<file path="config.mk">
export PLATFORM = ihp-sg13g2
export DESIGN_NAME = switch_arb
export DESIGN_NICKNAME = d
export VERILOG_FILES = /design/src/rtl/switch_arb_pkg.sv /design/src/rtl/switch_arb_stats.sv /design/src/rtl/switch_arb.sv
export SDC_FILE = /design/constraint.sdc
export NUM_CORES = 1
export LEC_CHECK = 0
export CAP_MARGIN = 20
export CORE_MARGIN = 24
export CORE_UTILIZATION = 40
export CTS_CLUSTER_DIAMETER = 100
export DETAILED_ROUTE_END_ITERATION = 10
export DONT_BUFFER_PORTS = 1
export PLACE_DENSITY_LB_ADDON = 0.08
export REMOVE_ABC_BUFFERS = 1
export SYNTH_ARGS = -nofsm -noshare
export SYNTH_HDL_FRONTEND = slang
export SYNTH_HIERARCHICAL = 1
export SYNTH_SLANG_ARGS = --single-unit
</file>
<file path="constraint.sdc">
create_clock -name clk -period 1.23 [get_ports clk]
set_input_delay 0.0615 -clock clk [delete_from_list [all_inputs] [get_ports clk]]
set_output_delay 0.0615 -clock clk [all_outputs]
set_load 0.02 [all_outputs]
</file>
<file path="src/rtl/switch_arb_pkg.sv">
// switch_arb shared types: FSM state encoding (doubles as the grant code), requester id, defaults.
// No logic.
package switch_arb_pkg;

   typedef enum logic [1:0] {
      IDLE = 2'b00,
      OWN0 = 2'b01,
      OWN1 = 2'b10
   } state_t;

   typedef logic req_id_t;

   localparam int BURST_MAX_DEF = 4;
   localparam int CNT_W         = 16;

endpackage

</file>
<file path="src/rtl/switch_arb_stats.sv">
// Saturating event counter; inc counts on the same edge, 1-cycle visible latency.
// No backpressure: once at all-ones it holds.
module switch_arb_stats
   import switch_arb_pkg::*;
(
   input  logic             clk,
   input  logic             rstn,
   input  logic             inc,
   output logic [CNT_W-1:0] cnt
);

   always_ff @(posedge clk or negedge rstn) begin
      if (!rstn) begin
         cnt <= '0;
      end else if (inc && (cnt != '1)) begin
         cnt <= cnt + 1'b1;
      end
   end

endmodule

</file>
<file path="src/rtl/switch_arb.sv">
// 2:1 burst-limited arbiter into one registered output slot; accept->out_vld is 1 cycle.
// req*_rdy drops while the held word is stalled by out_rdy; SWITCH_ARB_STATS_EN adds counters.
module switch_arb
   import switch_arb_pkg::*;
#(
   parameter int ADDR_WIDTH = 8,
   parameter int DATA_WIDTH = 16,
   parameter int BURST_MAX  = BURST_MAX_DEF
) (
   input  logic                  clk,
   input  logic                  rstn,
   input  logic                  req0_vld,
   input  logic [ADDR_WIDTH-1:0] req0_addr,
   input  logic [DATA_WIDTH-1:0] req0_data,
   output logic                  req0_rdy,
   input  logic                  req1_vld,
   input  logic [ADDR_WIDTH-1:0] req1_addr,
   input  logic [DATA_WIDTH-1:0] req1_data,
   output logic                  req1_rdy,
   output logic                  out_vld,
   output logic [ADDR_WIDTH-1:0] out_addr,
   output logic [DATA_WIDTH-1:0] out_data,
   input  logic                  out_rdy,
   output logic [1:0]            grant,
   output logic [CNT_W-1:0]      cnt0,
   output logic [CNT_W-1:0]      cnt1
);

   localparam int BW = $clog2(BURST_MAX + 1);

   state_t          state, state_nxt;
   req_id_t         last_owner;
   logic [BW-1:0]   burst_cnt, burst_nxt;
   logic            slot_free;
   logic            xfer0, xfer1;
   logic            burst_full;

   assign slot_free  = !out_vld || out_rdy;
   assign req0_rdy   = (state == OWN0) && slot_free;
   assign req1_rdy   = (state == OWN1) && slot_free;
   assign xfer0      = req0_vld && req0_rdy;
   assign xfer1      = req1_vld && req1_rdy;
   assign burst_full = (burst_cnt == BW'(BURST_MAX - 1));
   assign grant      = state;

   // A full burst only hands over when the other side is waiting; otherwise the owner keeps streaming.
   always_comb begin
      state_nxt = state;
      burst_nxt = burst_cnt;
      case (state)
         IDLE: begin
            if (req0_vld && req1_vld) begin
               state_nxt = (last_owner == 1'b0) ? OWN1 : OWN0;
            end else if (req0_vld) begin
               state_nxt = OWN0;
            end else if (req1_vld) begin
               state_nxt = OWN1;
            end
         end
         OWN0: begin
            if (!req0_vld) begin
               state_nxt = req1_vld ? OWN1 : IDLE;
            end else if (xfer0 && burst_full) begin
               burst_nxt = '0;
               if (req1_vld) state_nxt = OWN1;
            end else if (xfer0) begin
               burst_nxt = burst_cnt + 1'b1;
            end
         end
         OWN1: begin
            if (!req1_vld) begin
               state_nxt = req0_vld ? OWN0 : IDLE;
            end else if (xfer1 && burst_full) begin
               burst_nxt = '0;
               if (req0_vld) state_nxt = OWN0;
            end else if (xfer1) begin
               burst_nxt = burst_cnt + 1'b1;
            end
         end
         default: state_nxt = IDLE;
      endcase
      if (state_nxt != state) burst_nxt = '0;
   end

   always_ff @(posedge clk or negedge rstn) begin
      if (!rstn) begin
         state      <= IDLE;
         last_owner <= 1'b1;
         burst_cnt  <= '0;
      end else begin
         state     <= state_nxt;
         burst_cnt <= burst_nxt;
         if (state_nxt != state) begin
            if (state_nxt == OWN0) last_owner <= 1'b0;
            if (state_nxt == OWN1) last_owner <= 1'b1;
         end
      end
   end

   always_ff @(posedge clk or negedge rstn) begin
      if (!rstn) begin
         out_vld  <= 1'b0;
         out_addr <= '0;
         out_data <= '0;
      end else if (xfer0) begin
         out_vld  <= 1'b1;
         out_addr <= req0_addr;
         out_data <= req0_data;
      end else if (xfer1) begin
         out_vld  <= 1'b1;
         out_addr <= req1_addr;
         out_data <= req1_data;
      end else if (out_rdy) begin
         out_vld  <= 1'b0;
      end
   end

`ifdef SWITCH_ARB_STATS_EN
   switch_arb_stats u_stats0 (.clk(clk), .rstn(rstn), .inc(xfer0), .cnt(cnt0));
   switch_arb_stats u_stats1 (.clk(clk), .rstn(rstn), .inc(xfer1), .cnt(cnt1));
`else
   assign cnt0 = '0;
   assign cnt1 = '0;
`endif

endmodule

</file>
<file path="ihp-sg13g2_excerpts/config.mk">
# Some lines of ihp-sg13g2/config.mk
# The design's config.mk overrides what is set with ?=.
export DONT_USE_CELLS += \
sg13g2_lgcp_1 \
sg13g2_sighold \
sg13g2_slgcp_1 \
sg13g2_dfrbp_2
export CORE_MARGIN ?= 17.5
export PLACE_DENSITY ?= 0.65
export MIN_ROUTING_LAYER    ?= Metal2
export MAX_ROUTING_LAYER    ?= Metal5
</file>
<file path="ihp-sg13g2_excerpts/tech.lef">
# Some lines of ihp-sg13g2/lef/sg13g2_tech.lef
LAYER Metal2
  TYPE ROUTING ;
  DIRECTION VERTICAL ;
  PITCH 0.48 ;
  WIDTH 0.20 ;
END Metal2
LAYER Metal3
  TYPE ROUTING ;
  DIRECTION HORIZONTAL ;
  PITCH 0.42 ;
  WIDTH 0.20 ;
END Metal3
LAYER Metal4
  TYPE ROUTING ;
  DIRECTION VERTICAL ;
  PITCH 0.48 ;
  WIDTH 0.20 ;
END Metal4
LAYER Metal5
  TYPE ROUTING ;
  DIRECTION HORIZONTAL ;
  PITCH 0.42 ;
  WIDTH 0.20 ;
END Metal5
# Some lines of ihp-sg13g2/lef/sg13g2_stdcell.lef
SITE CoreSite
  CLASS CORE ;
  SIZE 0.48 BY 3.78 ;
END CoreSite
</file>
<file path="ihp-sg13g2_excerpts/setRC.tcl">
# Some lines of ihp-sg13g2/setRC.tcl
# kohm/um and pF/um, for estimates until the routed wires are extracted.
set_layer_rc -layer Metal2 -resistance 2.53519E-03 -capacitance 1.69121E-04
set_layer_rc -layer Metal3 -resistance 1.54329E-03 -capacitance 1.82832E-04
set_layer_rc -layer Metal4 -resistance 6.31424E-04 -capacitance 1.66454E-04
set_layer_rc -layer Metal5 -resistance 6.84051E-04 -capacitance 8.57431E-05
set_wire_rc -signal -resistance 2.07259E-03 -capacitance 1.73072E-04
set_wire_rc -clock -resistance 2.48603E-03 -capacitance 1.44812E-04
</file>
<file path="ihp-sg13g2_excerpts/cells.lib">
/* Parts of the Liberty data used for synthesis and timing (excerpt, values as in the source). It
   holds, for a selection of cell families, the type with the most instances after synthesis of run
   1. Some cells of the worst setup path after synthesis of run 1 are included. Delay tables are
   given for some arcs of that path, cut to the rows and columns near its slews and loads. Of an
   arc's conditions, only those that set its delay on the path are kept. The other tables are
   samples, cut to their first index points. Everything else is left out. */
/* ihp-sg13g2/lib/sg13g2_stdcell_typ_1p20V_25C.lib */
library (sg13g2_stdcell_typ_1p20V_25C) {
  delay_model : table_lookup;
  capacitive_load_unit (1,pf);
  leakage_power_unit : "1pW";
  time_unit : "1ns";
  voltage_unit : "1V";
  nom_temperature : 25;
  nom_voltage : 1.2;
  operating_conditions (sg13g2_stdcell_typ_1p20V_25C) {
    process : 1;
    temperature : 25;
    voltage : 1.2;
  }
  power_lut_template (POWER_7x7ds1) {
    variable_1 : input_transition_time;
    variable_2 : total_output_net_capacitance;
  }
  lu_table_template (TIMING_DELAY_7x7ds1) {
    variable_1 : input_net_transition;
    variable_2 : total_output_net_capacitance;
  }
  power_lut_template (passive_POWER_7x1ds1) {
    variable_1 : input_transition_time;
  }
  cell (sg13g2_a21oi_1) {
    area : 9.072;
    pin (Y) {
      direction : "output";
      function : "!((A1*A2)+B1)";
      timing () {
        related_pin : "A1";
        timing_sense : negative_unate;
        timing_type : combinational;
        cell_rise (TIMING_DELAY_7x7ds1) {
          index_1 ("0.0966, 0.174, 0.3294");
          index_2 ("0.001, 0.0234");
          values ( \
            "0.0726478, 0.211162", \
            "0.0867366, 0.238452", \
            "0.104241, 0.286579" \
          );
        }
      }
    }
    pin (A1) {
      direction : "input";
      capacitance : 0.00301392;
    }
    pin (A2) {
      direction : "input";
      capacitance : 0.00304949;
    }
    pin (B1) {
      direction : "input";
      capacitance : 0.00287829;
    }
  }
  cell (sg13g2_buf_1) {
    area : 7.2576;
    cell_leakage_power : 110.317;
    pin (X) {
      direction : "output";
      function : "A";
    }
    pin (A) {
      direction : "input";
      capacitance : 0.00226339;
    }
  }
  cell (sg13g2_buf_8) {
    area : 23.5872;
    pin (X) {
      direction : "output";
      function : "A";
      timing () {
        related_pin : "A";
        timing_sense : positive_unate;
        timing_type : combinational;
        cell_rise (TIMING_DELAY_7x7ds1) {
          index_1 ("0.0966, 0.174");
          index_2 ("0.001, 0.1872");
          values ( \
            "0.0936785, 0.167695", \
            "0.118276, 0.194256" \
          );
        }
      }
    }
    pin (A) {
      direction : "input";
      capacitance : 0.00856578;
    }
  }
  cell (sg13g2_dfrbpq_1) {
    area : 48.9888;
    cell_leakage_power : 510.516;
    pin (Q) {
      direction : "output";
      function : "IQ";
    }
    pin (CLK) {
      direction : "input";
      capacitance : 0.00276968;
      internal_power () {
        rise_power (passive_POWER_7x1ds1) {
          index_1 ("0.0186, 0.0966, 0.174");
          values ( \
            "0.0110468, 0.0106605, 0.0106869" \
          );
        }
      }
    }
    pin (D) {
      direction : "input";
      capacitance : 0.00141962;
    }
    pin (RESET_B) {
      direction : "input";
      capacitance : 0.00508666;
    }
    ff (IQ,IQN) {
      clear : "RESET_B'";
      clocked_on : "CLK";
      next_state : "D";
    }
  }
  cell (sg13g2_mux2_1) {
    area : 18.144;
    cell_leakage_power : 246.339;
    pin (X) {
      direction : "output";
      function : "(!S*A0)+(S*A1)";
      timing () {
        related_pin : "S";
        timing_sense : negative_unate;
        timing_type : combinational;
        when : "(A0 * !A1)";
        cell_fall (TIMING_DELAY_7x7ds1) {
          index_1 ("0.0186, 0.0966, 0.174");
          index_2 ("0.001, 0.0234");
          values ( \
            "0.138607, 0.204684", \
            "0.171992, 0.237997", \
            "0.193266, 0.259153" \
          );
        }
      }
      internal_power () {
        related_pin : "S";
        rise_power (POWER_7x7ds1) {
          index_1 ("0.0186, 0.0966, 0.174");
          index_2 ("0.001, 0.0234");
          values ( \
            "0.00907677, 0.00945737", \
            "0.00898543, 0.00934673", \
            "0.00895423, 0.00924473" \
          );
        }
      }
    }
    pin (A0) {
      direction : "input";
      capacitance : 0.00278055;
    }
    pin (A1) {
      direction : "input";
      capacitance : 0.00288461;
    }
    pin (S) {
      direction : "input";
      capacitance : 0.00505031;
    }
  }
  cell (sg13g2_nand3b_1) {
    area : 12.7008;
    pin (Y) {
      direction : "output";
      function : "!(!A_N*B*C)";
      timing () {
        related_pin : "B";
        timing_sense : negative_unate;
        timing_type : combinational;
        cell_fall (TIMING_DELAY_7x7ds1) {
          index_1 ("0.0186, 0.0966, 0.174");
          index_2 ("0.001, 0.0234");
          values ( \
            "0.0562315, 0.19242", \
            "0.0810279, 0.225939", \
            "0.0980159, 0.25704" \
          );
        }
      }
    }
    pin (A_N) {
      direction : "input";
      capacitance : 0.00222256;
    }
    pin (B) {
      direction : "input";
      capacitance : 0.00297309;
    }
    pin (C) {
      direction : "input";
      capacitance : 0.00298984;
    }
  }
}
</file>
# Yosys cells after proc, flatten, opt, wreduce, memory -nomap -nowiden
# Cells that the tools add are included.
# word_totals
regBits	31
latch_bits	0
mem_bits_rw	0
rom_bits	0
input_bits	53
output_inout_bits	61
wordCells	62
memories	0
# classes
n_addsub	1
n_mul	0
div	0
order_cmp	0
n_eq_ne	10
n_shift	0
muxes	29
bitwise	0
reduce_logical	16
# op_table
cell	n
$mux W16	2
$mux W3	7
$mux W2	10
$mux W8	2
$ne A4 B2 Y1 const B	2
$logic_and A1 B1 Y1	7
$mux W1	6
$ne A3 B2 Y1 const B	2
$pmux W2 S3	1
$pmux W3 S2	1
$reduce_bool A3 Y1	2
$reduce_and A5 Y1	1
$eq A2 B1 Y1 const B	2
$eq A2 B2 Y1 const B	2
$reduce_bool A2 Y1	2
$add A3 B1 Y3 const B	1
$eq A3 B2 Y1 const B	1
$logic_not A2 Y1	1
$ne A2 B2 Y1	1
$reduce_and A2 Y1	1
$logic_not A1 Y1	1
$logic_or A1 B1 Y1	1

# Depth between registers and ports, before layout
# Gate-level depths: netlist of run 1.
# logic_depth
ltp_word	11
depth_mapped	6
ltp_nobuf	4

# Least setup slack after synthesis of run 1
# OpenSTA, ideal clock, no wires.
# synth_timing
path_type	reg2reg
from	register state[1] (netlist: grant[1])
to	register out_addr[0]
setup_ps	122
arrival_ps	999
path_slack_ps	109
path_stages_with_launch	7
synth_period_minus_slack_ps	1121
cell_sequence	dfrbpq_1 > buf_4 > nand3b_1 > a21oi_1 > buf_8 > buf_4 > mux2_1
# synth_via
elab_chain_len	4
word_cells_on_any_way	8
classes_between	eq/ne (2); mux (1); reduce/logical (5)
# synth_rtl
item	line	text
start, declared	switch_arb.sv:31	state_t state, state_nxt;
start signal, assigned	switch_arb.sv:91	state <= state_nxt;
$eq A2 B1 Y1 or $eq A2 B2 Y1 (tied branches)	switch_arb.sv:39, switch_arb.sv:40	
$logic_and A1 B1 Y1, on equally long branches	switch_arb.sv:39, switch_arb.sv:40	
$logic_and A1 B1 Y1, on equally long branches	switch_arb.sv:41, switch_arb.sv:42	
$mux W8 or $reduce_bool A2 Y1 (tied branches)	-	
end signal, assigned	switch_arb.sv:107	out_addr <= req0_addr;
end signal, assigned	switch_arb.sv:111	out_addr <= req1_addr;
end, declared	switch_arb.sv:21	output logic [ADDR_WIDTH-1:0] out_addr,
# Parallel ways exist; a longest one is shown, timed or not.
# A chain may end at the register's enable or synchronous reset.

# Worst setup path in the final report of run 1
# layout_timing
from	register out_vld
to	register out_data[0]
# layout_via
elab_chain_len	5
word_cells_on_any_way	8
classes_between	mux (1); reduce/logical (7)
# layout_rtl
item	line	text
start, declared	switch_arb.sv:20	output logic out_vld,
start signal, assigned	switch_arb.sv:102	out_vld <= 1'b0;
start signal, assigned	switch_arb.sv:106	out_vld <= 1'b1;
start signal, assigned	switch_arb.sv:110	out_vld <= 1'b1;
$logic_not A1 Y1 (*)	switch_arb.sv:38	assign slot_free = !out_vld || out_rdy;
$logic_or A1 B1 Y1 (*)	switch_arb.sv:38	
$logic_and A1 B1 Y1, on equally long branches	switch_arb.sv:39, switch_arb.sv:40	
$logic_and A1 B1 Y1, on equally long branches	switch_arb.sv:41, switch_arb.sv:42	
$mux W16 or $reduce_bool A2 Y1 (tied branches)	-	
end signal, assigned	switch_arb.sv:108	out_data <= req0_data;
end signal, assigned	switch_arb.sv:112	out_data <= req1_data;
end, declared	switch_arb.sv:22	output logic [DATA_WIDTH-1:0] out_data,
# Mark *: on every way between the ends. The rest lies on a longest branch, timed or not.

# Cells and area after synthesis of run 1, for the excerpt's cell types
# synth_cell_usage
cell	n	total_area_um2
mux2_1	48	870.9
buf_1	32	232.2
dfrbpq_1	31	1518.7
nand3b_1	5	63.5
buf_8	4	94.3
a21oi_1	3	27.2
types not in the excerpt (19)	49	529.7
total	172	3336.6

# Cell delays on the worst setup path before layout of run 1
# OpenSTA, ideal clock, no wires.
# synth_path_start
path_type	reg2reg
launch_clk_at_ns	0.0000
# synth_path_arcs
cell	arc	edges	input_transition_ns	fanout	load_pF	arc_delay_ns
dfrbpq_1	CLK -> Q	rise -> rise	0.0000	3	0.0269	0.2220
buf_4	A -> X	rise -> rise	0.1170	10	0.0291	0.1438
nand3b_1	B -> Y	rise -> fall	0.0494	3	0.0088	0.1146
a21oi_1	A1 -> Y	fall -> rise	0.1009	1	0.0087	0.1214
buf_8	A -> X	rise -> rise	0.1034	9	0.0460	0.1138
buf_4	A -> X	rise -> rise	0.0395	10	0.0510	0.1230
mux2_1	S -> X	rise -> fall	0.0670	1	0.0014	0.1606
# synth_path_end
arrival_ns	0.9992
required_ns	1.1079
path_slack_ns	0.1087

==> results of run 1 <==
## layout make-up
type / instances / area, um^2
flip-flops and latches: 31 / 1520
multi-input cells: 92 / 1360
fillers: 470 / 4420
inverters: 8 / 43.5
clock buffers: 9 / 131
tie cells: 32 / 232
repair buffers: 22 / 214
clock inverters: 1 / 5.44
## cell families after synthesis
logic type	synth area share
mux	0.261
flops	0.455
simple gates	0.0734
xor+xnor	0.00870
compound gates	0.0636
buf+inv	0.136
other cells	0.00218
## routing by layer
| metal | share of wire | track usage | vias to the layer above | wire length, um |
|---|---|---|---|---|
| Metal3 | 0.48 | 0.0898 | 10 | 3750 |
| Metal4 | 0.0025 | 0 | 0 | 19 |
| Metal5 | 0 | 0 | - | 0 |
| Metal1 | - | - | 611 | - |
| Metal2 | 0.51 | 0.131 | 566 | 3970 |
## worst max path at each step
stage / slack (ns) / to / from / depth (start not counted)
2_1_floorplan: -0.55 / burst_cnt[2] / grant[1] / 4
3_3_place_gp: 0.09 / out_addr[4] / out_vld / 6
3_5_place_dp: 0.07 / out_data[7] / out_vld / 6
4_1_cts: 0.06 / out_data[7] / out_vld / 6
5_1_grt: 0.004 / burst_cnt[1] / out_vld / 5
6_report: 0.10 / out_data[0] / out_vld / 6
## through the flow
step	power [mW]	instance area, um^2	setup WS, ns
2_1_floorplan	2.66	3150	-0.547
3_3_place_gp	2.83	3280	0.0881
3_5_place_dp	2.84	3280	0.0702
4_1_cts	3.37	3470	0.0581
5_1_grt	3.51	3510	0.00354
6_report	3.34	3510	0.102
## flip-flops by register name, indices dropped and copies added (netlist names)
register and cells:
out_addr 8, last_owner 1, burst_cnt 3, out_data 16
grant 2, out_vld 1
## report_power, final
| part | switching, mW | total, mW | internal (mW) |
|---|---|---|---|
| sequential | 0.395 | 2.27 | 1.88 |
| clock | 0.236 | 0.505 | 0.269 |
| combinational | 0.242 | 0.559 | 0.317 |
| total | 0.872 | 3.34 | 2.47 |
## critical path, stage by stage, from the launching register on
cell      delay [ns]
dfrbpq_1        0.18
nor2b_2         0.15
nand3b_1        0.11
buf_4           0.13
buf_1           0.14
mux2_1          0.19
mux2_1          0.11
## Yosys cell counts
master and count:
a221oi_1 7, mux2_1 48, dfrbpq_1 31, nand2_1 2
inv_1 8, buf_4 2, tielo 1, nor2_1 1
and2_1 1, nand3_1 2, or2_1 3, buf_8 4
o21ai_1 4, a21o_1 2, or3_1 3, a21oi_1 3
xnor2_1 2, buf_1 32, buf_16 1, buf_2 1
nand3b_1 5, nor3_1 3, nor2b_2 1, nor2b_1 3
a22oi_1 2
## repair_timing
item / 4_1_cts / 5_1_grt
hold buffers: 3 / 0
endpoints found under the hold margin: 34 / 0
gates resized for setup: 0 / 2
endpoints found under the setup margin: 0 / 8
==> impl_metrics.yaml, run 1 <==
outcome:
  status: "finished, final reports clean"
worst_hold_path:
  hold_start: "out_rdy"
  whs_endpoint: "out_vld"
  hold_class: "input pin to flip-flop"
  hold-path-cell-count: 2
finish:
  num-nets-final: 249
  layout_commonest_cell: "mux2_1"
  layout-drive-gt1-share: 0.0872
  final_cells: 195
  area_growth_pct: 5.11
  layout_common_cells: "mux2_1, tielo, dfrbpq_1"
  insertedDiodeCount: 0
  post-route-util: 0.442
cts:
  worst_skew_pair.late_latency_ns: 0.22
  cts_tree: "done"
  cts_buffer_depth: 2
  clk_pin_slew_ns: 0.04
  post-cts-setup-buffers: 0
  cts_buffers: 9
  cts_root_buf: "buf_4"
  htree_num_levels: 3
  clock-sinks: 31
critical_path:
  r2r_start: "out_vld"
  critPathMaxFanout: 8
  crit_required_ns: 1.34
  path_class: "flip-flop to flip-flop"
  r2r_end: "out_data[0]"
  start_kind: "flip-flop"
  arrival_ns: 1.23
  rr_worst_depth: 6
  cp-end-kind: "flip-flop"
  regToRegSetupSlack_ns: 0.10
floorplan:
  nWellTaps: 0
  die_x_um: 139
  start_util: 0.421
  die_h_um: 139
  die_area_mm2: 0.0194
  rows: 23
  io_pins: 114
  coreArea_mm2: 0.00793
timing:
  period_minus_slack_ns: 1.13
  rsz0062_at_grt: "false"
  fanout_violations: 0
  worst_pin_slew_ns: 0.326
  fmax_mhz: 887
  hold_viol: 0
  setup_tns_ns: 0
  post-route-period-util: 0.917
  finClkSkew_ns: 0.00223
  slew_viol_final: 0
  max_slew_margin: 0.870
  hold_ws_ns: 0.0277
  final-setup-viol-count: 0
route:
  post-route-drc-count: 0
  firstDrtPassIters: 4
  ant_nets: 0
  vias_per_cell: 6.09
  num_vias: 1187
  wl_per_cell_um: 39.7
  postRouteWirelength_mm: 7.74
  drtIter0Drc: 28
synth:
  synth-seq-cells: 31
  avgSynthCellArea_um2: 19.4
  synth_top_area_share: 0.455
  ys_top_cells_by_area: "dfrbpq_1, mux2_1, buf_1"
  yosys_warnings: 3
  syn-cell-area_mm2: 0.00334
  synth_top_cell_by_area: "dfrbpq_1"
  synthDistinctLibCells: 25
  ys_seq_area_frac: 0.455
  syn_inst: 172
pwr:
  vdd_ir_drop_max_mv: 5.41
  p_leak_nw: 294
  power.density_mw_per_mm2: 952
global_routing:
  grt_max_degree: 32
  grt_overflow_total: 0
  antenna_found_initial: 0
  grt_pass1_wl_mm: 10.7
  grt_pass1_vias: 1312
  gr-usage-all-layers: 0.0541
placed_design:
  portBuffers: 0
  hpwl_mm: 6.34
  gp_congestion: 0.639
  dp_cells: 178
run:
  maxCapViolCount: 0
Note: power is estimated with default switching activity, not from simulation.
==> inputs of run 2 (changes only) <==
--- a/config.mk
+++ b/config.mk
@@ -6,4 +6,5 @@
 export NUM_CORES = 1
 export LEC_CHECK = 0
+export ABC_CLOCK_PERIOD_IN_PS = 1230
 export CAP_MARGIN = 20
 export CORE_MARGIN = 24
@@ -14,4 +15,5 @@
 export PLACE_DENSITY_LB_ADDON = 0.08
 export REMOVE_ABC_BUFFERS = 1
+export SLEW_MARGIN = 30
 export SYNTH_ARGS = -nofsm -noshare
 export SYNTH_HDL_FRONTEND = slang
==> constraint.sdc (replaced) <==
create_clock -name clk -period 1.23 [get_ports clk]
set_input_delay 0.246 -clock clk [delete_from_list [all_inputs] [get_ports clk]]
set_output_delay 0.246 -clock clk [all_outputs]
set_load 0.02 [all_outputs]
==> run 2 against run 1 <==
Sequential power barely moved. Combinational power fell by 0.9%. Worst setup slack got worse by 0.018 ns. Non-clock buffer count fell by 5. Critical endpoint is now req0_rdy. Via count fell by 2.7%.
==> impl_metrics.yaml, run 2 (synthesized netlist as in run 1, its figures left out) <==
outcome:
  status: "finished, final reports clean"
floorplan:
  die_area_mm2: 0.0194
  io_pins: 114
  rows: 23
  coreArea_mm2: 0.00793
  nWellTaps: 0
  die_h_um: 139
  die_x_um: 139
  start_util: 0.421
cts:
  clk_pin_slew_ns: 0.04
  cts_buffers: 9
  clock-sinks: 31
  post-cts-setup-buffers: 0
  htree_num_levels: 3
  worst_skew_pair.late_latency_ns: 0.22
  hold_buffers: 0
  cts_buffer_depth: 2
  cts_root_buf: "buf_4"
  postCtsResizedCells: 0
  cts_tree: "done"
timing:
  hold_ws_ns: 0.117
  fanout_violations: 0
  max_slew_margin: 0.895
  final-setup-viol-count: 0
  slew_viol_final: 0
  hold_viol: 0
  finalWorstSetupSlack_ns: 0.0848
  post-route-period-util: 0.931
  period_minus_slack_ns: 1.15
  rsz0062_at_grt: "false"
  finClkSkew_ns: 0.00306
  fmax_mhz: 873
  worst_pin_slew_ns: 0.264
global_routing:
  grt_overflow_total: 0
  grt_max_degree: 32
  antenna_found_initial: 0
  grt_pass1_wl_mm: 10.6
  gr-usage-all-layers: 0.0525
  grt_pass1_vias: 1289
route:
  wl_per_cell_um: 39.8
  post-route-drc-count: 0
  wl_metal3_mm: 3.64
  num_vias: 1155
  route.metal4.wl_um: 37
  postRouteWirelength_mm: 7.57
  vias_per_cell: 6.08
  ant_nets: 0
  drtIter0Drc: 33
  wl_metal2_mm: 3.89
  firstDrtPassIters: 4
run:
  maxCapViolCount: 0
critical_path:
  crit_top_cell: "buf_2"
  arrival_ns: 0.90
  critPathMaxFanout: 6
  critPathSlowestCell: "dfrbpq_1"
  cp-end-kind: "output port"
  crit_required_ns: 0.98
  start_kind: "flip-flop"
  max_stage_delay_ns: 0.19
  path_class: "flip-flop to output port"
  cp_cell_sequence: "buf_1 > buf_2 > nor3_1 > buf_2"
finish:
  post-route-util: 0.438
  largest_reg_flops: 16
  num-nets-final: 244
  layout-drive-gt1-share: 0.111
  nFillCells: 466
  layout_common_cells: "mux2_1, tielo, dfrbpq_1"
  layout_commonest_cell: "mux2_1"
  top_regs: "out_data: 16 flops, out_addr: 8 flops, burst_cnt: 3 flops"
  regMostFlops: "out_data"
  insertedDiodeCount: 0
  area_growth_pct: 4.08
placed_design:
  hpwl_mm: 6.36
  gp_congestion: 0.639
  dp_slack_ns: 0.0352
  portBuffers: 0
pwr:
  vdd_ir_drop_max_mv: 3.84
  power.density_mw_per_mm2: 961
  power_mw: 3.34
  p_leak_nw: 297
worst_hold_path:
  hold_class: "input pin to async pin"
run 2: changes by cell type in the layout (fill, tap and decap cells not counted), sizes merged:
cell | previous run | this run
buf | 28 | 26
dlygate4sd3 | 3 | 0
run 2: layout make-up:
type                            count  area [um^2]  share of cell area
Tie cell                           32          232              0.0669
Clock buffer                        9          131              0.0376
Sequential cell                    31         1520               0.437
Multi-Input combinational cell     92         1360               0.391
Timing Repair Buffer               17          185              0.0533
Inverter                            8         43.5              0.0125
Clock inverter                      1         5.44             0.00157
run 2: path summary, 6_finish.rpt:
check | start | end | slack, ns | cells after the start
max | grant[1] | req0_rdy | 0.08 | 4
min | rstn | out_addr[5] | 0.12 | 0
max reg2reg | grant[1] | burst_cnt[1] | 0.09 | 7
min reg2reg | burst_cnt[2] | burst_cnt[2] | 0.33 | 3
max in group asynchronous | rstn | grant[1] | 1.08 | 0
min in group clk | req1_vld | grant[0] | 0.12 | 1
run 2: critical path: cells and delay by family (launching register included):
kind	cells	cell delay, ns
and+or+nand+nor	1	0.11
buffers and inverters	3	0.39
DFF	1	0.19
run 2: metrics by stage:
stage               TNS [ns]  instance area [um^2]  instances
detailed placement         0                  3320        180
floorplan             -14.48                  3150        163
global placement           0                  3320        180
finish                     0                  3470        190
CTS                        0                  3450        190
global route               0                  3470        190
run 2: power breakdown:
part / switching [mW] / internal, mW
Combinational: 0.228 / 0.325
Sequential: 0.395 / 1.88
Clock: 0.238 / 0.269
Total: 0.861 / 2.48
run 2: per-layer routing:
metal | up-vias | global-route usage | share of wire
Metal5 | - | 0 | 0
Metal4 | 0 | 0 | 0.0049
Metal3 | 17 | 0.0900 | 0.48
Metal2 | 536 | 0.124 | 0.51
Metal1 | 602 | - | -
==> inputs of run 3 (changes only) <==
PLACE_DENSITY = 0.56   (was not set)
PLACE_DENSITY_LB_ADDON = not set   (was 0.08)
==> run 3 against run 2 <==
Worst setup slack worse by 0.017 ns. Combinational power up 1%. Sequential share of layout area down 0.20 points.
==> impl_metrics.yaml, run 3 (synthesized netlist as in run 1, its figures left out) <==
pwr:
  p_leak_nw: 297
  seqPwrFrac: 0.682
  clkPwrFrac: 0.150
  switchingPower_uw: 861
  comb_power_share: 0.168
  power.density_mw_per_mm2: 959
  vdd_ir_drop_max_mv: 4.50
  power_mw: 3.35
  swShare: 0.257
  power.internal_mw: 2.49
worst_hold_path:
  whs_endpoint: "grant[0]"
  hold-path-cell-count: 1
  hold_class: "input pin to flip-flop"
  hold_start: "req1_vld"
cts:
  clk_pin_slew_ns: 0.04
  clock-sinks: 31
  post-cts-setup-buffers: 0
  cts_buffers: 9
  cts_tree: "done"
  cts_buffer_depth: 2
  worst_skew_pair.late_latency_ns: 0.22
  cts_root_buf: "buf_4"
  htree_num_levels: 3
timing:
  hold_viol: 0
  setup_tns_ns: 0
  fanout_violations: 0
  max_slew_margin: 0.910
  rsz0062_at_grt: "false"
  post-route-period-util: 0.945
  period_minus_slack_ns: 1.16
  final-setup-viol-count: 0
  finClkSkew_ns: 0.00509
  finalWorstSetupSlack_ns: 0.0675
  fmax_mhz: 860
  slew_viol_final: 0
  worst_pin_slew_ns: 0.225
finish:
  final_cells: 190
  layout-drive-gt1-share: 0.116
  regMostFlops: "out_data"
  largest_reg_flops: 16
  layout_common_cells: "mux2_1, tielo, dfrbpq_1"
  top_regs: "out_data: 16 flops, out_addr: 8 flops, burst_cnt: 3 flops"
  num-nets-final: 244
  area_growth_pct: 4.68
  layout_commonest_cell: "mux2_1"
  insertedDiodeCount: 0
  post-route-util: 0.441
critical_path:
  critPathMaxFanout: 7
  r2r_start: "grant[1]"
  crit_required_ns: 0.98
  rr_worst_depth: 6
  r2r_end: "burst_cnt[0]"
  regToRegSetupSlack_ns: 0.10
  path_class: "flip-flop to output port"
  cp-end-kind: "output port"
  start_kind: "flip-flop"
  arrival_ns: 0.92
route:
  drtIter0Drc: 56
  wl_per_cell_um: 39.0
  vias_per_cell: 6.13
  ant_nets: 0
  post-route-drc-count: 0
  num_vias: 1164
  firstDrtPassIters: 4
  postRouteWirelength_mm: 7.40
global_routing:
  gr-usage-all-layers: 0.0521
  grt_overflow_total: 0
  antenna_found_initial: 0
  grt_pass1_vias: 1278
  grt_pass1_wl_mm: 10.4
  grt_max_degree: 32
floorplan:
  die_h_um: 139
  start_util: 0.421
  nWellTaps: 0
  io_pins: 114
  coreArea_mm2: 0.00793
  die_area_mm2: 0.0194
  rows: 23
  die_x_um: 139
outcome:
  status: "finished, final reports clean"
placed_design:
  gp_congestion: 0.592
  hpwl_mm: 6.16
  portBuffers: 0
  dp_slack_ns: 0.0523
  dp_cells: 180
run:
  maxCapViolCount: 0
==> run 3: cell types whose count changed in the layout (fill, tap and decap cells not counted) <==
cell	change
dfrbpq_2	+1
buf_4	-2
buf_8	+2
dfrbpq_1	-1
==> run 3: area by class of cell <==
cell class,instances,area (um^2)
fillers,464,4440
clock buffers,9,131
clock inverters,1,5.44
inverters,8,43.5
multi-input cells,92,1360
tie cells,32,232
repair buffers,17,203
flip-flops and latches,31,1520
==> run 3: worst max-delay path by stage <==
stage             start            to  slack [ns]  depth (start not counted)
3_5_place_dp   req0_vld  burst_cnt[0]        0.05                          6
6_report       grant[0]      req0_rdy        0.07                          4
2_1_floorplan  grant[1]  burst_cnt[2]       -0.55                          4
3_3_place_gp   req0_vld  burst_cnt[1]        0.12                          6
5_1_grt        grant[0]      req0_rdy       0.003                          4
4_1_cts        grant[0]      req0_rdy       0.005                          4
==> run 3: what timing repair did <==
action,CTS,global route
gates resized for setup,4,3
hold buffers,0,0
setup endpoints to repair,2,2
==> run 3: power groups by stage <==
stage	sequential [mW]	combinational (mW)	clock, mW
CTS	2.30	0.557	0.518
detailed placement	2.31	0.546	0
global placement	2.31	0.533	0
floorplan	2.22	0.441	0
global route	2.33	0.617	0.572
finish	2.28	0.562	0.504
==> run 3: through the flow <==
stage                     cell area, um^2  hold slack, ns
after floorplan                      3150           0.303
after global placement               3330           0.315
after detailed placement             3330           0.323
after CTS                            3480          0.0967
after global routing                 3490          0.0840
final                                3490           0.104
==> run 3: critical path, cell delays in order (launching register included) <==
cell      delay, ns
dfrbpq_2       0.22
buf_4          0.14
inv_1          0.09
nor3_1         0.12
buf_2          0.13
==> run 3: metal layers <==
layer	up-vias	global-route usage	wire, um	share of wire
Metal5	-	0	0	0
Metal3	22	0.0918	3650	0.49
Metal1	599	-	-	-
Metal2	543	0.119	3670	0.50
Metal4	0	0	87	0.012
